The PDK used here is IHP SG13G2 with a modified .lib file: the timing, capacitance and power values were changed, while the .lef, .gds and wire RC files are unchanged. All results below are for the modified .lib, and differ from what the original PDK gives.

==> src/rtl/demux_5ch_reg_if.sv <==
// Write-side bus of the 5-channel registered demux.
// Valid/ready handshake carrying a data word and a destination code.
interface demux_5ch_reg_if #(
  parameter int word_size = 8
);
  logic [word_size-1:0] data_in;
  logic [2:0]           sel;
  logic                 in_valid;
  logic                 in_ready;

  modport master (
    output data_in,
    output sel,
    output in_valid,
    input  in_ready
  );

  modport slave (
    input  data_in,
    input  sel,
    input  in_valid,
    output in_ready
  );
endinterface

==> src/rtl/demux_5ch_reg.sv <==
// One-entry buffered demux into five registered outputs.
// Illegal selects drain silently and are tallied.
module demux_5ch_reg #(
  parameter int word_size = 8
) (
  input  logic                 clk,
  input  logic                 rst,
  demux_5ch_reg_if.slave       bus,
  input  logic                 hold,
  input  logic                 clear_err,
  output logic [word_size-1:0] out_a,
  output logic [word_size-1:0] out_b,
  output logic [word_size-1:0] out_c,
  output logic [word_size-1:0] out_d,
  output logic [word_size-1:0] out_e,
  output logic [4:0]           load_strobe,
  output logic                 sel_err,
  output logic [3:0]           err_count,
  output logic                 pending
);

  logic [word_size-1:0] data_q;
  logic [2:0]           sel_q;
  logic                 drain;
  logic                 accept;
  logic                 illegal;
  logic [4:0]           hot;
  logic                 err_nxt;
  logic [3:0]           cnt_nxt;

  assign bus.in_ready = !pending || !hold;
  assign drain        = pending && !hold;
  assign accept       = bus.in_valid && bus.in_ready;

  // Destination decode of the held entry
  always_comb begin
    hot     = '0;
    illegal = 1'b0;
    case (sel_q)
      3'd0:    hot = 5'b00001;
      3'd1:    hot = 5'b00010;
      3'd2:    hot = 5'b00100;
      3'd3:    hot = 5'b01000;
      3'd4:    hot = 5'b10000;
      default: illegal = 1'b1;
    endcase
  end

  // Error flag/counter next state; a new error beats a clear
  always_comb begin
    err_nxt = sel_err;
    cnt_nxt = err_count;
    if (drain && illegal) begin
      err_nxt = 1'b1;
      if (clear_err)
        cnt_nxt = 4'd1;
      else if (err_count != 4'hf)
        cnt_nxt = err_count + 4'd1;
    end else if (clear_err) begin
      err_nxt = 1'b0;
      cnt_nxt = '0;
    end
  end

  // Holding entry, output registers, strobe and error state
  always_ff @(posedge clk) begin
    if (rst) begin
      data_q      <= '0;
      sel_q       <= '0;
      pending     <= 1'b0;
      out_a       <= '0;
      out_b       <= '0;
      out_c       <= '0;
      out_d       <= '0;
      out_e       <= '0;
      load_strobe <= '0;
      sel_err     <= 1'b0;
      err_count   <= '0;
    end else begin
      load_strobe <= drain ? hot : 5'b0;
      sel_err     <= err_nxt;
      err_count   <= cnt_nxt;
      if (drain) begin
        if (hot[0]) out_a <= data_q;
        if (hot[1]) out_b <= data_q;
        if (hot[2]) out_c <= data_q;
        if (hot[3]) out_d <= data_q;
        if (hot[4]) out_e <= data_q;
      end
      if (accept) begin
        data_q  <= bus.data_in;
        sel_q   <= bus.sel;
        pending <= 1'b1;
      end else if (drain) begin
        pending <= 1'b0;
      end
    end
  end

endmodule
==> src/flat_wrapper.sv <==
// flat-port wrapper written by rule: the top's interface ports become plain ports
module demux_5ch_reg_flat 
#(
  parameter int word_size = 8
)
  (clk, rst, hold, clear_err, out_a, out_b, out_c, out_d, out_e, load_strobe, sel_err, err_count, pending, bus_data_in, bus_sel, bus_in_valid, bus_in_ready);
  demux_5ch_reg_if #(.word_size(word_size)) bus_i ();
  input  logic clk;
  input  logic rst;
  input  logic hold;
  input  logic clear_err;
  output logic [word_size-1:0] out_a;
  output logic [word_size-1:0] out_b;
  output logic [word_size-1:0] out_c;
  output logic [word_size-1:0] out_d;
  output logic [word_size-1:0] out_e;
  output logic [4:0] load_strobe;
  output logic sel_err;
  output logic [3:0] err_count;
  output logic pending;
  input wire logic [$bits(bus_i.data_in)-1:0] bus_data_in;
  input wire logic [$bits(bus_i.sel)-1:0] bus_sel;
  input wire logic [$bits(bus_i.in_valid)-1:0] bus_in_valid;
  output wire logic [$bits(bus_i.in_ready)-1:0] bus_in_ready;
  assign bus_i.data_in = bus_data_in;
  assign bus_i.sel = bus_sel;
  assign bus_i.in_valid = bus_in_valid;
  assign bus_in_ready = bus_i.in_ready;
  demux_5ch_reg #(.word_size(word_size)) u_core (.clk(clk), .rst(rst), .bus(bus_i), .hold(hold), .clear_err(clear_err), .out_a(out_a), .out_b(out_b), .out_c(out_c), .out_d(out_d), .out_e(out_e), .load_strobe(load_strobe), .sel_err(sel_err), .err_count(err_count), .pending(pending));
endmodule
==> config.mk <==
export PLATFORM = ihp-sg13g2
export DESIGN_NAME = demux_5ch_reg_flat
export DESIGN_NICKNAME = d
export VERILOG_FILES = /design/src/rtl/demux_5ch_reg_if.sv /design/src/rtl/demux_5ch_reg.sv /design/src/flat_wrapper.sv
export SDC_FILE = /design/constraint.sdc
export NUM_CORES = 1
export LEC_CHECK = 0
export ABC_AREA = 1
export BUFFER_PORTS_ARGS = -buffer_cell sg13g2_buf_2
export CORE_ASPECT_RATIO = 1.75
export CORE_MARGIN = 20
export CORE_UTILIZATION = 48
export CTS_CLUSTER_DIAMETER = 100
export DETAILED_ROUTE_END_ITERATION = 12
export GPL_ROUTABILITY_DRIVEN = 0
export LIB_FILES = /design/modified/sg13g2_stdcell_typ_1p20V_25C.lib
export PLACE_DENSITY_LB_ADDON = 0.12
export SLEW_MARGIN = 10
export SYNTH_ARGS = -nofsm -noshare
export SYNTH_HDL_FRONTEND = slang
export SYNTH_SLANG_ARGS = --single-unit
==> constraint.sdc <==
create_clock -name clk -period 0.8 [get_ports clk]
set_input_delay 0 -clock clk [delete_from_list [all_inputs] [get_ports clk]]
set_output_delay 0 -clock clk [all_outputs]
set_load 0.02 [all_outputs]
==> ihp-sg13g2_excerpts/config.mk <==
# Some lines of ihp-sg13g2/config.mk
# A value set with ?= is a default, which the design's own settings replace.
export DONT_USE_CELLS += \
sg13g2_lgcp_1 \
sg13g2_sighold \
sg13g2_slgcp_1 \
sg13g2_dfrbp_2
export IO_PLACER_V ?= Metal2
export IO_PLACER_H ?= Metal3
export MIN_ROUTING_LAYER    ?= Metal2
export MAX_ROUTING_LAYER    ?= Metal5
==> ihp-sg13g2_excerpts/tech.lef <==
# Some lines of ihp-sg13g2/lef/sg13g2_tech.lef
LAYER Metal2
  TYPE ROUTING ;
  DIRECTION VERTICAL ;
  PITCH 0.48 ;
  WIDTH 0.20 ;
END Metal2
LAYER Metal3
  TYPE ROUTING ;
  DIRECTION HORIZONTAL ;
  PITCH 0.42 ;
  WIDTH 0.20 ;
END Metal3
LAYER Metal4
  TYPE ROUTING ;
  DIRECTION VERTICAL ;
  PITCH 0.48 ;
  WIDTH 0.20 ;
END Metal4
LAYER Metal5
  TYPE ROUTING ;
  DIRECTION HORIZONTAL ;
  PITCH 0.42 ;
  WIDTH 0.20 ;
END Metal5
# Some lines of ihp-sg13g2/lef/sg13g2_stdcell.lef
SITE CoreSite
  CLASS CORE ;
  SIZE 0.48 BY 3.78 ;
END CoreSite
==> ihp-sg13g2_excerpts/setRC.tcl <==
# Some lines of ihp-sg13g2/setRC.tcl
# kohm/um and pF/um, for estimates until the routed wires are extracted.
set_layer_rc -layer Metal2 -resistance 2.53519E-03 -capacitance 1.69121E-04
set_layer_rc -layer Metal3 -resistance 1.54329E-03 -capacitance 1.82832E-04
set_layer_rc -layer Metal4 -resistance 6.31424E-04 -capacitance 1.66454E-04
set_layer_rc -layer Metal5 -resistance 6.84051E-04 -capacitance 8.57431E-05
set_wire_rc -signal -resistance 2.07259E-03 -capacitance 1.73072E-04
set_wire_rc -clock -resistance 2.48603E-03 -capacitance 1.44812E-04
==> ihp-sg13g2_excerpts/modified/cells.lib <==
/* modified .lib (not the original values) */
/* Excerpt of the modified library that the flow read. It holds, for a selection of cell families,
   the type with the most instances after synthesis of run 1. It also covers part of the worst setup
   path after synthesis of run 1. Some of that path's arcs have their delay table, with only the
   index points near the path's slews and loads. Where several tables fit an arc's edges, the
   slowest sets its delay; tables that set no delay on this path are left out. Further tables are
   examples, with their first few index points only. Everything else is left out. */
/* /design/modified/sg13g2_stdcell_typ_1p20V_25C.lib (modified) */
library (sg13g2_stdcell_typ_1p20V_25C) {
  delay_model : table_lookup;
  capacitive_load_unit (1,pf);
  leakage_power_unit : "1pW";
  time_unit : "1ns";
  voltage_unit : "1V";
  nom_voltage : 1.2;
  power_lut_template (POWER_7x7ds1) {
    variable_1 : input_transition_time;
    variable_2 : total_output_net_capacitance;
  }
  lu_table_template (TIMING_DELAY_7x7ds1) {
    variable_1 : input_net_transition;
    variable_2 : total_output_net_capacitance;
  }
  power_lut_template (passive_POWER_7x1ds1) {
    variable_1 : input_transition_time;
  }
  cell (sg13g2_a21oi_1) {
    area : 9.072;
    cell_leakage_power : 129.359;
    pin (Y) {
      direction : "output";
      function : "!((A1*A2)+B1)";
      timing () {
        related_pin : "B1";
        timing_sense : negative_unate;
        timing_type : combinational;
        when : "(A1 * !A2)";
        cell_rise (TIMING_DELAY_7x7ds1) {
          index_1 ("0.0186, 0.0966");
          index_2 ("0.001, 0.0234, 0.039");
          values ( \
            "0.0539872, 0.217016, 0.327521", \
            "0.0871985, 0.260005, 0.370813" \
          );
        }
      }
      internal_power () {
        related_pin : "B1";
        rise_power (POWER_7x7ds1) {
          index_1 ("0.0186, 0.0966, 0.174");
          index_2 ("0.001, 0.0234, 0.039");
          values ( \
            "0.00231502, 0.00277691, 0.0027343", \
            "0.00225366, 0.00252001, 0.00256959", \
            "0.00241263, 0.00244099, 0.00250241" \
          );
        }
      }
    }
    pin (A1) {
      direction : "input";
      capacitance : 0.00286322;
      rise_capacitance : 0.00283662;
      fall_capacitance : 0.00288982;
    }
    pin (A2) {
      direction : "input";
      capacitance : 0.00289702;
      rise_capacitance : 0.00294103;
      fall_capacitance : 0.002853;
    }
    pin (B1) {
      direction : "input";
      capacitance : 0.00273438;
      rise_capacitance : 0.00280136;
      fall_capacitance : 0.0026674;
    }
  }
  cell (sg13g2_buf_1) {
    area : 7.2576;
    cell_leakage_power : 142.309;
    pin (X) {
      direction : "output";
      function : "A";
    }
    pin (A) {
      direction : "input";
      capacitance : 0.00219549;
      rise_capacitance : 0.00222395;
      fall_capacitance : 0.00216703;
    }
  }
  cell (sg13g2_buf_2) {
    area : 9.072;
    pin (X) {
      direction : "output";
      function : "A";
      timing () {
        related_pin : "A";
        timing_sense : positive_unate;
        timing_type : combinational;
        cell_rise (TIMING_DELAY_7x7ds1) {
          index_1 ("0.0186, 0.0966");
          index_2 ("0.001, 0.0468");
          values ( \
            "0.0594324, 0.133774", \
            "0.0991189, 0.174606" \
          );
        }
      }
    }
    pin (A) {
      direction : "input";
      capacitance : 0.00254068;
      rise_capacitance : 0.00258311;
      fall_capacitance : 0.00249825;
    }
  }
  cell (sg13g2_dfrbpq_1) {
    area : 48.9888;
    cell_leakage_power : 592.199;
    pin (Q) {
      direction : "output";
      function : "IQ";
      timing () {
        related_pin : "CLK";
        timing_sense : non_unate;
        timing_type : rising_edge;
        cell_rise (TIMING_DELAY_7x7ds1) {
          index_1 ("0.0186, 0.0966");
          index_2 ("0.0234, 0.039, 0.0648");
          values ( \
            "0.230418, 0.275467, 0.350212", \
            "0.27009, 0.315259, 0.389632" \
          );
        }
      }
    }
    pin (CLK) {
      direction : "input";
      capacitance : 0.00299125;
      rise_capacitance : 0.0032069;
      fall_capacitance : 0.00273967;
      internal_power () {
        rise_power (passive_POWER_7x1ds1) {
          index_1 ("0.0186, 0.0966");
          values ( \
            "0.0104945, 0.0101275" \
          );
        }
      }
    }
    pin (D) {
      direction : "input";
      capacitance : 0.00153319;
      rise_capacitance : 0.00152229;
      fall_capacitance : 0.0015441;
    }
    pin (RESET_B) {
      direction : "input";
      capacitance : 0.00549359;
      rise_capacitance : 0.00550432;
      fall_capacitance : 0.00548465;
    }
    ff (IQ,IQN) {
      clear : "RESET_B'";
      clocked_on : "CLK";
      next_state : "D";
    }
  }
  cell (sg13g2_inv_1) {
    area : 5.4432;
    cell_leakage_power : 74.9738;
    pin (Y) {
      direction : "output";
      function : "!(A)";
      timing () {
        related_pin : "A";
        timing_sense : negative_unate;
        timing_type : combinational;
        cell_rise (TIMING_DELAY_7x7ds1) {
          index_1 ("0.0186, 0.0966");
          index_2 ("0.001, 0.0234, 0.039");
          values ( \
            "0.0224155, 0.0925376, 0.139669", \
            "0.0434184, 0.138843, 0.187853" \
          );
        }
      }
    }
    pin (A) {
      direction : "input";
      capacitance : 0.00223661;
      rise_capacitance : 0.00227698;
      fall_capacitance : 0.00219625;
    }
  }
  cell (sg13g2_nand2_1) {
    area : 7.2576;
    cell_leakage_power : 63.3716;
    pin (Y) {
      direction : "output";
      function : "!(A*B)";
    }
    pin (A) {
      direction : "input";
      capacitance : 0.00225103;
      rise_capacitance : 0.00228356;
      fall_capacitance : 0.00221849;
    }
    pin (B) {
      direction : "input";
      capacitance : 0.00232293;
      rise_capacitance : 0.0024149;
      fall_capacitance : 0.00223096;
    }
  }
  cell (sg13g2_nand2_2) {
    area : 10.8864;
    pin (Y) {
      direction : "output";
      function : "!(A*B)";
      timing () {
        related_pin : "A";
        timing_sense : negative_unate;
        timing_type : combinational;
        cell_rise (TIMING_DELAY_7x7ds1) {
          index_1 ("0.174, 0.3294");
          index_2 ("0.001, 0.0468");
          values ( \
            "0.048403, 0.164593", \
            "0.0592425, 0.217502" \
          );
        }
      }
    }
    pin (A) {
      direction : "input";
      capacitance : 0.00436146;
      rise_capacitance : 0.00443369;
      fall_capacitance : 0.00428924;
    }
    pin (B) {
      direction : "input";
      capacitance : 0.00445624;
      rise_capacitance : 0.0046428;
      fall_capacitance : 0.00426968;
    }
  }
  cell (sg13g2_nor2_1) {
    area : 7.2576;
    cell_leakage_power : 84.582;
    pin (Y) {
      direction : "output";
      function : "!(A+B)";
      timing () {
        related_pin : "A";
        timing_sense : negative_unate;
        timing_type : combinational;
        cell_rise (TIMING_DELAY_7x7ds1) {
          index_1 ("0.0186, 0.0966");
          index_2 ("0.001, 0.0234, 0.039");
          values ( \
            "0.0335583, 0.138334, 0.210157", \
            "0.0524885, 0.163232, 0.235297" \
          );
        }
      }
      internal_power () {
        related_pin : "B";
        rise_power (POWER_7x7ds1) {
          index_1 ("0.0186, 0.0966");
          index_2 ("0.001, 0.0234, 0.039");
          values ( \
            "0.00206115, 0.00244667, 0.00244898", \
            "0.00198418, 0.00221294, 0.00224572" \
          );
        }
      }
    }
    pin (A) {
      direction : "input";
      capacitance : 0.00273661;
      rise_capacitance : 0.00271096;
      fall_capacitance : 0.00276226;
    }
    pin (B) {
      direction : "input";
      capacitance : 0.00262715;
      rise_capacitance : 0.00269349;
      fall_capacitance : 0.00256081;
    }
  }
  cell (sg13g2_o21ai_1) {
    area : 9.072;
    cell_leakage_power : 116.509;
    pin (Y) {
      direction : "output";
      function : "!((A1+A2)*B1)";
      timing () {
        related_pin : "A2";
        timing_sense : negative_unate;
        timing_type : combinational;
        cell_fall (TIMING_DELAY_7x7ds1) {
          index_1 ("0.0186, 0.0966, 0.174");
          index_2 ("0.001, 0.0234");
          values ( \
            "0.0369631, 0.125653", \
            "0.0588117, 0.158617", \
            "0.070755, 0.185793" \
          );
        }
      }
    }
    pin (A1) {
      direction : "input";
      capacitance : 0.00316926;
      rise_capacitance : 0.00325633;
      fall_capacitance : 0.00308218;
    }
    pin (A2) {
      direction : "input";
      capacitance : 0.00314016;
      rise_capacitance : 0.00331589;
      fall_capacitance : 0.00296444;
    }
    pin (B1) {
      direction : "input";
      capacitance : 0.00301705;
      rise_capacitance : 0.00310164;
      fall_capacitance : 0.00293246;
    }
  }
  cell (sg13g2_tiehi) {
    area : 7.2576;
    cell_leakage_power : 61.5501;
    pin (L_HI) {
      direction : "output";
      function : "1";
    }
  }
  cell (sg13g2_xnor2_1) {
    area : 14.5152;
    cell_leakage_power : 210.348;
    pin (Y) {
      direction : "output";
      function : "!(A^B)";
      timing () {
        related_pin : "A";
        timing_sense : non_unate;
        timing_type : combinational;
        cell_rise (TIMING_DELAY_7x7ds1) {
          index_1 ("0.0186, 0.0966");
          index_2 ("0.001, 0.0234");
          values ( \
            "0.0728908, 0.249796", \
            "0.109797, 0.292901" \
          );
        }
      }
    }
    pin (A) {
      direction : "input";
      capacitance : 0.00517205;
      rise_capacitance : 0.00520258;
      fall_capacitance : 0.00514151;
    }
    pin (B) {
      direction : "input";
      capacitance : 0.00468125;
      rise_capacitance : 0.00470084;
      fall_capacitance : 0.00466165;
    }
  }
}
# results with the modified .lib
### Word-level counts from Yosys, hierarchy flattened

Index checks and enable logic that the tools add are counted.

| word-level totals | value |
|---|---|
| register bits after elaboration | 62 |
| input bits | 16 |
| output and inout port bits | 52 |
| word-level logic and storage cells | 46 |

| cells by class | value |
|---|---|
| add/subtract/negate cells | 1 |
| equal/unequal tests | 5 |
| multiplexer cells | 10 |
| bitwise gates (word level) | 1 |
| reductions and logical operators | 18 |

Operator list:

| kind | number |
|---|---|
| $pmux 5 s5 | 1 |
| $mux 4 | 4 |
| $reduce_and 2->1 | 6 |
| $eq 3x2->1 const B | 2 |
| $reduce_bool 2->1 | 3 |
| $mux 1 | 5 |
| $reduce_or 5->1 | 1 |
| $add 4x1->4 const B | 1 |
| $ne 4x4->1 const B | 1 |
| $eq 3x1->1 const B | 1 |
| $eq 3x3->1 const B | 1 |
| $logic_and 1x1->1 | 3 |
| $logic_not 3->1 | 1 |
| $logic_not 1->1 | 2 |
| $reduce_or 2->1 | 1 |
| $logic_or 1x1->1 | 1 |
| $not 1->1 | 1 |

### Longest topological paths before layout

Gate-level depths: netlist of run 1.

| depth | value |
|---|---|
| word-level depth | 6 |
| depth in mapped cells | 8 |
| mapped depth without buffers | 8 |

### Worst setup path after synthesis of run 1

No wires, ideal clock.

| timing | value |
|---|---|
| path kind | register to register |
| start | register u_core.pending |
| end | register u_core.data_q[2] |
| setup time | 0.132 ns |
| arrival | 0.788 ns |
| required time | 0.668 ns |
| setup slack | -0.120 ns |
| cell stages (with the launch flop) | 6 |
| path buffers | 1 |
| period minus slack after synthesis | 0.920 ns |
| cells stage by stage | dfrbpq_1 -> nand2_1 -> nand2_2 -> buf_2 -> o21ai_1 -> a21oi_1 |

| on the way | value |
|---|---|
| longest elaborated chain between the ends | 3 |

RTL lines:

| item | line | RTL |
|---|---|---|
| start: declaration | demux_5ch_reg.sv:19 | `output logic pending` |
| start signal: assignment | demux_5ch_reg.sv:70 | `pending <= 1'b0;` |
| start signal: assignment | demux_5ch_reg.sv:93 | `pending <= 1'b1;` |
| start signal: assignment | demux_5ch_reg.sv:95 | `pending <= 1'b0;` |
| $logic_not 1->1 | demux_5ch_reg.sv:31 | `assign bus.in_ready = !pending \|\| !hold;` |
| $logic_or 1x1->1 | demux_5ch_reg.sv:31 |  |
| net bus_in_ready | flat_wrapper.sv:24 | `output wire logic [$bits(bus_i.in_ready)-1:0] bus_in_ready;` |
| $logic_and 1x1->1 | demux_5ch_reg.sv:33 | `assign accept = bus.in_valid && bus.in_ready;` |
| end signal: assignment | demux_5ch_reg.sv:91 | `data_q <= bus.data_in;` |
| end: declaration | demux_5ch_reg.sv:22 | `logic [word_size-1:0] data_q;` |

The timed path passes the listed nets, and every way through them passes these cells.
A chain may end at the register's enable or synchronous reset.

### Worst setup path in the final report of run 1

| timing | value |
|---|---|
| start | register u_core.sel_q[0] |
| end | register u_core.out_a[2] |

| on the way | value |
|---|---|
| longest elaborated chain between the ends | 3 |
| elaborated cells on any way between the ends | 7 |
| classes of those cells | eq/ne (4); mux (1); reduce/logical (2) |

RTL lines:

| item | line | RTL |
|---|---|---|
| start: declaration | demux_5ch_reg.sv:23 | `logic [2:0] sel_q;` |
| start signal: assignment | demux_5ch_reg.sv:92 | `sel_q <= bus.sel;` |
| $eq 3x3->1, or another cell as far along | demux_5ch_reg.sv:39 | `case (sel_q)` |
| $pmux 5 s5 * | demux_5ch_reg.sv:39 |  |
| $reduce_and 2->1 (no line) * | n/a |  |
| end signal: assignment | demux_5ch_reg.sv:84 | `if (hot[0]) out_a <= data_q;` |
| end: declaration | demux_5ch_reg.sv:11 | `output logic [word_size-1:0] out_a,` |

Every way passes the cells marked *; elsewhere a longest branch is shown, timed or not.

### The excerpt's cells in the synthesized netlist of run 1

Cells by type:

| cell type | number | area of all instances (µm²) |
|---|---|---|
| nor2_1 | 96 | 696.7 |
| dfrbpq_1 | 62 | 3037.3 |
| inv_1 | 19 | 103.4 |
| a21oi_1 | 14 | 127.0 |
| o21ai_1 | 12 | 108.9 |
| buf_1 | 6 | 43.5 |
| nand2_1 | 6 | 43.5 |
| nand2_2 | 2 | 21.8 |
| buf_2 | 2 | 18.1 |
| xnor2_1 | 1 | 14.5 |
| tiehi | 1 | 7.3 |
| types not in the excerpt (8) | 64 | 615.1 |
| all cells | 285 | 4837.2 |

### Worst setup path after synthesis of run 1, arc by arc

No wires, ideal clock.

| start of the path | value |
|---|---|
| path kind | register to register |
| clock arrival at the launching flip-flop | 0.0000 ns |

Arc by arc:

| cell type | pins | edges | input slew (ns) | fanout | load capacitance (pF) | cell delay (ns) |
|---|---|---|---|---|---|---|
| dfrbpq_1 | CLK->Q | rise->rise | 0.0000 | 4 | 0.0290 | 0.2371 |
| nand2_1 | A->Y | rise->fall | 0.1305 | 3 | 0.0271 | 0.1991 |
| nand2_2 | A->Y | fall->rise | 0.1744 | 5 | 0.0151 | 0.0843 |
| buf_2 | A->X | rise->rise | 0.0685 | 10 | 0.0324 | 0.1363 |
| o21ai_1 | A2->Y | rise->fall | 0.0816 | 1 | 0.0027 | 0.0619 |
| a21oi_1 | B1->Y | fall->rise | 0.0452 | 1 | 0.0015 | 0.0692 |

| end of the path | value |
|---|---|
| arrival | 0.7879 ns |
| required time | 0.6681 ns |
| setup slack | -0.1198 ns |

# results with the modified .lib
==> impl_metrics.csv, run 1 <==
group,metric,value,unit
pwr,power_leakage,208,nW
grt,grt_start_max_net_pins,17,
worst_setup_path,ff2ff_path_depth,6,
timing,fmax,1.16,GHz
pwr,p_comb_share,6.1,%
worst_setup_path,crit_arrival,1.08,ns
cts,cts_tree,"built",
cts,htreeDepth,4,
timing,fin_skew,0.00474,ns
grt,antenna_found_initial,0,
floorplanning,dieArea,20000,um^2
outcome,status,"finished, violations left",
pwr,p_int,5.44,mW
worst_setup_path,critPathSlowestCell,"dfrbpq_1",
cts,clock_sinks,62,
timing,period_share,108,%
worst_setup_path,cp_cell_sequence,"nor2_1 -> nand3_1 -> buf_2 -> inv_8 -> nor2_2 -> nor3_2",
worst_hold_path,hold_class,"input port to flip-flop",
floorplanning,die_width,116,um
detailed_routing,wire_per_inst,22.5,um
timing,rsz0062_at_grt,"yes",
timing,fin_hold_ws,0.0193,ns
floorplanning,start_util,49.9,%
detailed_routing,drt_iter0_markers,128,
placed_design,pre_cts_slack,-0.0668,ns
synth,netlist_area,4840,um^2
synth,ys_warn_count,1,
worst_setup_path,startpoint_type,"flip-flop",
detailed_routing,dr_total_vias,2485,
placed_design,dp_hpwl,7.56,mm
finish,fin_area,7810,um^2
synth,ys_seq_elements,62,
run,cap_violations,0,
pwr,pwr-share-seq,62.2,%
synth,netlist_instances,285,
finish,seq_area,3040,um^2
worst_setup_path,r2r_start,"u_core.sel_q[0]",
outcome,violations,"max-fanout violations, negative setup slack",
finish,layout_common_cells,"buf_2 (73), nor2_2 (63), tiehi (62)",
grt,grt_pass1_wl,16.3,mm
worst_setup_path,required,1.01,ns
pwr,power_frac_clock,31.8,%
timing,worst_pin_slew,0.245,ns
worst_setup_path,rr_endpoint,"u_core.out_a[2]",
synth,yosys.area.top_type,"dfrbpq_1",
grt,grt_overflow,0,
timing,slew_violations,0,
synth,yosysUniqueCellTypes,19,
timing,drv_fanout,1,
pwr,vdd_ir_drop_max,16.5,mV
worst_hold_path,min_to,"u_core.pending",
timing,finalWorstSetupSlack,-0.0654,ns
worst_setup_path,critPathMaxStageDelay,0.21,ns
detailed_routing,via_per_inst,4.98,
finish,num-fill-cells,389,
timing,timing.slew.headroom,90.2,%
cts,cts_root_buf,"buf_4",
finish,final_common_cell,"buf_2",
worst_setup_path,worstSetupEndpointType,"flip-flop",
cts,clk_latency,0.35,ns
worst_setup_path,r2r_slack,-0.07,ns
detailed_routing,drc,0,
floorplanning,num_tap_cells,0,
synth,yosysSeqAreaShare,62.8,%
placed_design,numPortBuffers,67,
floorplanning,chipHeight,173,um
floorplanning,core-area,9690,um^2
grt,gr-usage-all-layers,7.49,%
pwr,switching_share,18.9,%
floorplanning,ios,68,
synth,netlist.area_leader.share,62.8,%
finish,area_delta_synth_final,61.6,%
timing,period_needed,0.865,ns
finish,finalNetCount,502,
cts,clockBufferDepth,2,
worst_setup_path,cp_max_fo,8,
grt,grt_pass1_vias,2446,
cts,cts_buffers,17,
finish,multi_input_area,2070,um^2
floorplanning,num_rows,34,
cts,path_clk_slew,0.04,ns
placed_design,dpl-instance-area,6170,um^2
detailed_routing,drtPass1Iterations,4,
finish,diodes,0,
worst_setup_path,path_buf_inv,2,
detailed_routing,wirelength,11.2,mm
synth,synth_area_per_cell,17.0,um^2
pwr,powerDensity,859,nW/um^2
pwr,p_switching,1.27,mW
timing,hold_viol_final,0,
finish,final_layout_size_suffix_gt1_share,47.1,%
timing,setup_viol,43,
worst_setup_path,crit_family,"simple AND/OR/NAND/NOR gates",
detailed_routing,ant_nets,0,
worst_setup_path,worstSetupPathType,"flip-flop to flip-flop",
timing,finalSetupTns,-1.24,ns
worst_hold_path,hold_start,"hold",
finish,utilization,80.7,%
synth,synth_area_leaders,"dfrbpq_1 (63%), nor2_1 (14%), nor3_1 (8.3%)",
worst_hold_path,min_path_cells,5,
## through the flow
| stage | power [mW] | std cells |
|---|---|---|
| after floorplan | 4.34 | 346 |
| after global placement | 4.48 | 441 |
| after detailed placement | 4.49 | 441 |
| after CTS | 6.70 | 495 |
| after global routing | 6.95 | 499 |
| final | 6.71 | 499 |
## tightest hold or removal path: stages
cell     delay [ns]
buf_2          0.07
nand2_2        0.04
buf_2          0.08
buf_1          0.07
a21oi_1        0.07
## area by class of cell
type / instances / share of cell area, %
clock buffers: 32 / 6.59
inverters: 25 / 2.35
multi-input cells: 187 / 26.5
flip-flops and latches: 62 / 38.9
tie cells: 62 / 5.76
repair buffers: 131 / 19.8
## registers in the layout, indices dropped and copies added (netlist names)
| name | cells |
|---|---|
| u_core.out_a | 8 |
| u_core.out_e | 8 |
| u_core.data_q | 8 |
| u_core.sel_err | 1 |
| u_core.load_strobe | 5 |
| u_core.out_c | 8 |
| u_core.pending | 1 |
| u_core.out_b | 8 |
| u_core.sel_q | 3 |
| u_core.err_count | 4 |
| u_core.out_d | 8 |
## routing by layer
metal / vias to the layer above / global-route usage, % / wire (um)
Metal1: 1322 / - / -
Metal2: 1086 / 21.2 / 6720
Metal3: 77 / 9.99 / 4030
Metal4: 0 / 0.281 / 468
Metal5: - / 0 / 0
## synthesized netlist by cell type (all sizes together)
master and count:
buf 10, nand2 8, nor3 44, nand3 3
tiehi 1, nor2 97, xnor2 1, dfrbpq 62
nor2b 6, nor4 2, o21ai 12, a21oi 14
inv 25
## logic make-up after synthesis
group | count (synthesis) | share of synthesized area, %
simple gates | 160 | 26.8
xor+xnor | 1 | 0.300
flops | 62 | 62.8
buf+inv | 35 | 5.06
compound gates | 26 | 4.88
other cells | 1 | 0.150
## how the worst max path moves through the flow
stage | slack (ns) | endpoint | startpoint | depth (start not counted)
global route | -0.12 | u_core.out_a[2] | u_core.pending | 6
finish | -0.07 | u_core.out_a[2] | u_core.sel_q[0] | 6
floorplan | 0.01 | u_core.data_q[2] | u_core.pending | 5
detailed placement | -0.07 | u_core.out_b[4] | u_core.sel_q[0] | 5
global placement | -0.04 | u_core.out_c[6] | u_core.sel_q[1] | 5
CTS | -0.07 | u_core.out_c[4] | u_core.pending | 5
## what timing repair did
action / in CTS / in global routing
pin swaps: 23 / 27
gates resized for setup: 61 / 81
hold endpoints to repair: 31 / 0
hold buffers: 15 / 0
setup buffers: 8 / 4
setup endpoints to repair: 34 / 64
## power groups by stage
stage	logic, mW	registers [mW]	clock network [mW]
global placement	0.285	4.19	0
finish	0.408	4.17	2.13
CTS	0.362	4.16	2.17
global route	0.449	4.18	2.33
floorplan	0.149	4.19	0
detailed placement	0.290	4.20	0
No activity file was read; power rests on OpenSTA's default activity.
==> run 2: changes to the inputs <==
--- a/config.mk
+++ b/config.mk
@@ -9,7 +9,7 @@
 export BUFFER_PORTS_ARGS = -buffer_cell sg13g2_buf_2
 export CORE_ASPECT_RATIO = 1.75
 export CORE_MARGIN = 20
-export CORE_UTILIZATION = 48
+export CORE_UTILIZATION = 53
 export CTS_CLUSTER_DIAMETER = 100
 export DETAILED_ROUTE_END_ITERATION = 12
 export GPL_ROUTABILITY_DRIVEN = 0
==> constraint.sdc (replaced) <==
create_clock -name clk -period 0.96 [get_ports clk]
set_input_delay 0 -clock clk [delete_from_list [all_inputs] [get_ports clk]]
set_output_delay 0 -clock clk [all_outputs]
set_load 0.02 [all_outputs]
# results with the modified .lib
==> impl_metrics.csv, run 2 (same netlist as run 1, synthesis figures left out) <==
group,metric,value,unit
finish,area_delta_synth_final,38.6,%
cts,clk_latency,0.34,ns
grt,grt_pass1_wl,15.6,mm
worst_setup_path,rr_endpoint,"u_core.out_a[3]",
worst_setup_path,worstSetupPathType,"flip-flop to flip-flop",
grt,antenna_found_initial,0,
floorplanning,core-area,8710,um^2
finish,seq_area,3040,um^2
worst_setup_path,r2r_start,"u_core.sel_q[0]",
grt,grt_overflow,0,
finish,instances_no_fill,466,
pwr,powerDensity,796,nW/um^2
cts,cts_tree,"built",
cts,clock_sinks,62,
cts,htreeDepth,4,
detailed_routing,wire_per_inst,21.9,um
timing,period_needed,0.909,ns
detailed_routing,wl_metal2,6.12,mm
worst_setup_path,crit_arrival,1.13,ns
finish,multi_input_area,1560,um^2
worst_setup_path,r2r_slack,0.05,ns
detailed_routing,drc,0,
finish,finalNetCount,482,
finish,num-fill-cells,370,
detailed_routing,ant_nets,0,
pwr,p_comb_share,4.9,%
detailed_routing,dr_total_vias,2355,
worst_hold_path,min_to,"u_core.sel_err",
finish,diodes,0,
worst_hold_path,hold_class,"input port to flip-flop",
pwr,power_frac_clock,30.2,%
timing,timing.slew.headroom,91.8,%
pwr,power_leakage,193,nW
grt,grt_pass1_vias,2297,
floorplanning,dieArea,18700,um^2
pwr,vdd_ir_drop_max,6.03,mV
pwr,p_switching,0.946,mW
grt,grt_start_max_net_pins,17,
cts,cts_buffers,17,
grt,gr-usage-all-layers,7.88,%
timing,hold_viol_final,0,
floorplanning,num_tap_cells,0,
finish,final_layout_size_suffix_gt1_share,23.0,%
placed_design,post-place-cells,427,
floorplanning,ios,68,
worst_setup_path,ff2ff_path_depth,6,
cts,path_clk_slew,0.03,ns
finish,layout_common_cells,"nor2_1 (96), buf_2 (72), tiehi (62)",
run,cap_violations,0,
pwr,switching_share,17.7,%
worst_setup_path,cp_max_fo,8,
timing,drv_fanout,1,
worst_setup_path,startpoint_type,"flip-flop",
placed_design,dp_hpwl,7.55,mm
timing,fin_hold_ws,0.242,ns
detailed_routing,drtPass1Iterations,5,
worst_setup_path,worstSetupEndpointType,"flip-flop",
floorplanning,start_util,55.5,%
placed_design,numPortBuffers,67,
outcome,violations,"max-fanout violations",
timing,fin_skew,0.00358,ns
detailed_routing,wirelength,10.2,mm
timing,fmax,1.10,GHz
pwr,pwr-share-seq,64.9,%
timing,slew_violations,0,
floorplanning,num_rows,32,
timing,period_share,94.7,%
timing,worst_pin_slew,0.207,ns
worst_hold_path,hold_start,"rst",
worst_setup_path,required,1.18,ns
floorplanning,die_width,112,um
outcome,status,"finished, violations left",
cts,clockBufferDepth,2,
detailed_routing,wl_metal4,309,um
timing,setup_viol,0,
detailed_routing,wl_metal3,3.78,mm
pwr,p_int,4.39,mW
detailed_routing,drt_iter0_markers,150,
floorplanning,chipHeight,166,um
detailed_routing,via_per_inst,5.05,
finish,final_common_cell,"nor2_1",
cts,cts_root_buf,"buf_4",
worst_hold_path,min_path_cells,3,
run 2: cell types whose count changed in the layout (fill, tap and decap cells not counted), moves of 13 or more:
cell | before | now
nor3_1 | 8 | 44
nor2_1 | 34 | 96
nor2_2 | 63 | 1
buf_8 | 33 | 16
nor3_2 | 36 | 0
buf_1 | 36 | 23
run 2: what timing repair did:
item                                    in CTS  in global routing
hold buffers                                15                  0
gates resized for setup                      0                  7
setup buffers                                0                  5
hold endpoints to repair                    22                  0
endpoints found under the setup margin       0                 27
run 2: power by group through the flow:
stage / clock network, mW / registers, mW / logic, mW
floorplan: 0 / 3.49 / 0.124
global placement: 0 / 3.49 / 0.219
detailed placement: 0 / 3.49 / 0.224
CTS: 1.64 / 3.46 / 0.251
global route: 1.74 / 3.47 / 0.296
finish: 1.61 / 3.46 / 0.262
run 2: worst max-delay path, cell delays in order, from the launching register on:
cell      delay [ns]
dfrbpq_1        0.21
nor2_1          0.09
nand3_1         0.16
buf_2           0.14
buf_4           0.10
nor2_1          0.05
nor3_1          0.04
run 2: how the worst max path moves through the flow:
stage	from	to	slack (ns)
6_report	u_core.sel_q[0]	u_core.out_a[3]	0.05
5_1_grt	u_core.sel_q[0]	u_core.out_a[3]	-0.04
4_1_cts	u_core.sel_q[0]	u_core.out_b[4]	0.004
3_5_place_dp	u_core.sel_q[0]	u_core.out_b[4]	0.01
3_3_place_gp	u_core.sel_q[0]	u_core.out_b[5]	0.07
2_1_floorplan	u_core.pending	u_core.data_q[2]	0.04
run 2: layout make-up:
class	count	area share, %
inverter	25	2.30
tie	62	6.71
timing repair buffer	111	16.1
clock buffer	19	6.28
multi-input combinational	187	23.3
sequential	62	45.3
run 2: metrics by stage:
step / power (mW) / instance area (um^2) / utilization [%] / setup TNS, ns / setup slack [ns]
global route: 5.50 / 6700 / 77.0 / -0.175 / -0.0356
CTS: 5.35 / 6650 / 76.3 / 0 / 0.00398
global placement: 3.71 / 5980 / 68.7 / 0 / 0.0712
finish: 5.34 / 6700 / 77.0 / 0 / 0.0505
floorplan: 3.62 / 5280 / - / 0 / 0.0402
detailed placement: 3.72 / 5980 / 68.7 / 0 / 0.0123
run 2: routing by layer:
| layer | vias up | GRT usage [%] | share of wire (%) |
|---|---|---|---|
| Metal2 | 1035 | 22.6 | 60 |
| Metal5 | - | 0 | 0 |
| Metal3 | 49 | 10.4 | 37 |
| Metal1 | 1271 | - | - |
| Metal4 | 0 | 0 | 3.0 |
==> run 3: changes to the inputs <==
--- a/config.mk
+++ b/config.mk
@@ -15,6 +15,7 @@
 export GPL_ROUTABILITY_DRIVEN = 0
 export LIB_FILES = /design/modified/sg13g2_stdcell_typ_1p20V_25C.lib
 export PLACE_DENSITY_LB_ADDON = 0.12
+export RECOVER_POWER = 25
 export SLEW_MARGIN = 10
 export SYNTH_ARGS = -nofsm -noshare
 export SYNTH_HDL_FRONTEND = slang
# results with the modified .lib
==> impl_metrics.csv, run 3 (same netlist as run 1, synthesis figures left out) <==
group,metric,value,unit
outcome,status,"finished, violations left",
outcome,violations,"max-fanout violations",
worst_hold_path,hold_start,"rst",
cts,clockBufferDepth,2,
timing,hold_viol_final,0,
grt,gr-usage-all-layers,7.88,%
cts,clk_latency,0.34,ns
finish,finalNetCount,482,
timing,fmax,1.09,GHz
floorplanning,chipHeight,166,um
worst_setup_path,cp_max_fo,8,
finish,diodes,0,
cts,htreeDepth,4,
pwr,total_power,5.32,mW
worst_setup_path,crit_arrival,1.13,ns
pwr,vdd_ir_drop_max,5.86,mV
worst_setup_path,worstSetupPathType,"flip-flop to flip-flop",
detailed_routing,dr_total_vias,2349,
finish,layout_common_cells,"nor2_1 (96), tiehi (62), dfrbpq_1 (61)",
timing,period_share,95.3,%
run,cap_violations,0,
timing,setup_viol,0,
placed_design,dp_hpwl,7.55,mm
placed_design,post-place-cells,427,
detailed_routing,drc,0,
worst_setup_path,r2r_start,"u_core.sel_q[0]",
timing,drv_fanout,1,
floorplanning,core-area,8710,um^2
worst_setup_path,cp-startpoint,"u_core.sel_q[0]",
grt,grt_start_max_net_pins,17,
timing,slew_violations,0,
worst_setup_path,cp_cell_sequence,"nor2_1 -> nand3_1 -> buf_2 -> buf_4 -> nor2_1 -> nor3_1",
timing,worst_pin_slew,0.213,ns
detailed_routing,ant_nets,0,
grt,grt_pass1_vias,2297,
worst_setup_path,critPathMaxStageDelay,0.21,ns
pwr,power_leakage,190,nW
cts,cts_tree,"built",
finish,utilization,76.4,%
grt,grt_overflow,0,
floorplanning,die_width,112,um
timing,fin_hold_ws,0.242,ns
detailed_routing,wire_per_inst,21.8,um
floorplanning,num_rows,32,
finish,instances_no_fill,466,
worst_setup_path,crit_top_cell,"nor2_1",
worst_setup_path,path_buf_inv,2,
placed_design,numPortBuffers,67,
detailed_routing,via_per_inst,5.04,
floorplanning,dieArea,18700,um^2
cts,cts_root_buf,"buf_4",
detailed_routing,drtPass1Iterations,4,
cts,path_clk_slew,0.03,ns
floorplanning,num_tap_cells,0,
worst_setup_path,required,1.18,ns
finish,area_delta_synth_final,37.5,%
pwr,powerDensity,800,nW/um^2
finish,fin_area,6650,um^2
worst_setup_path,crit_family,"simple AND/OR/NAND/NOR gates",
timing,period_needed,0.914,ns
floorplanning,start_util,55.5,%
worst_hold_path,hold_class,"input port to flip-flop",
finish,final_layout_size_suffix_gt1_share,17.2,%
grt,antenna_found_initial,0,
detailed_routing,drt_iter0_markers,129,
finish,final_common_cell,"nor2_1",
floorplanning,ios,68,
finish,num-fill-cells,389,
timing,finalSetupTns,0,ns
detailed_routing,wirelength,10.2,mm
worst_setup_path,worstSetupEndpointType,"flip-flop",
timing,finalWorstSetupSlack,0.0456,ns
placed_design,dpl-instance-area,5980,um^2
worst_setup_path,critPathSlowestCell,"dfrbpq_1",
worst_setup_path,startpoint_type,"flip-flop",
timing,timing.slew.headroom,91.5,%
grt,grt_pass1_wl,15.6,mm
placed_design,pre_cts_slack,0.0123,ns
cts,clock_sinks,62,
timing,fin_skew,0.00328,ns
cts,cts_buffers,17,
[run 3: cell types whose count changed in the layout (fill, tap and decap cells not counted)]
cell and change:
buf_2 -27, buf_1 +27
[run 3: tightest hold or removal path: stages]
cell and delay [ns]:
dlygate4sd3_1 0.36, buf_2 0.11, o21ai_1 0.07
[run 3: final timing paths]
kind,end,slack [ns],cells past startpoint
setup / recovery,u_core.out_a[5],0.05,6
hold / removal,u_core.sel_err,0.24,3
setup reg to reg,u_core.out_a[5],0.05,6
hold reg to reg,u_core.out_e[2],0.29,2
[run 3: per-layer routing]
metal / up-vias / wire length [um] / global-route usage, %
Metal5: - / 23 / 0
Metal4: 3 / 455 / 0
Metal3: 61 / 3740 / 10.4
Metal2: 1013 / 5950 / 22.6
Metal1: 1272 / - / -
[run 3: cell type report]
| cell class | count | area, um^2 | share of cell area (%) |
|---|---|---|---|
| Sequential cell | 62 | 3040 | 45.7 |
| Clock buffer | 19 | 421 | 6.33 |
| Tie cell | 62 | 450 | 6.76 |
| Timing Repair Buffer | 111 | 1030 | 15.5 |
| Inverter | 25 | 154 | 2.32 |
| Multi-Input combinational cell | 187 | 1560 | 23.4 |
[run 3: timing repair]
item / CTS / global route
hold buffers: 15 / 0
resized for setup: 0 / 7
endpoints found under the setup margin: 0 / 27
endpoints found under the hold margin: 22 / 0
setup buffers: 0 / 5
[run 3: power breakdown]
part,internal [mW],switching (mW),total (mW)
clock,0.889,0.716,1.61
combinational,0.0901,0.169,0.259
sequential,3.41,0.0529,3.46
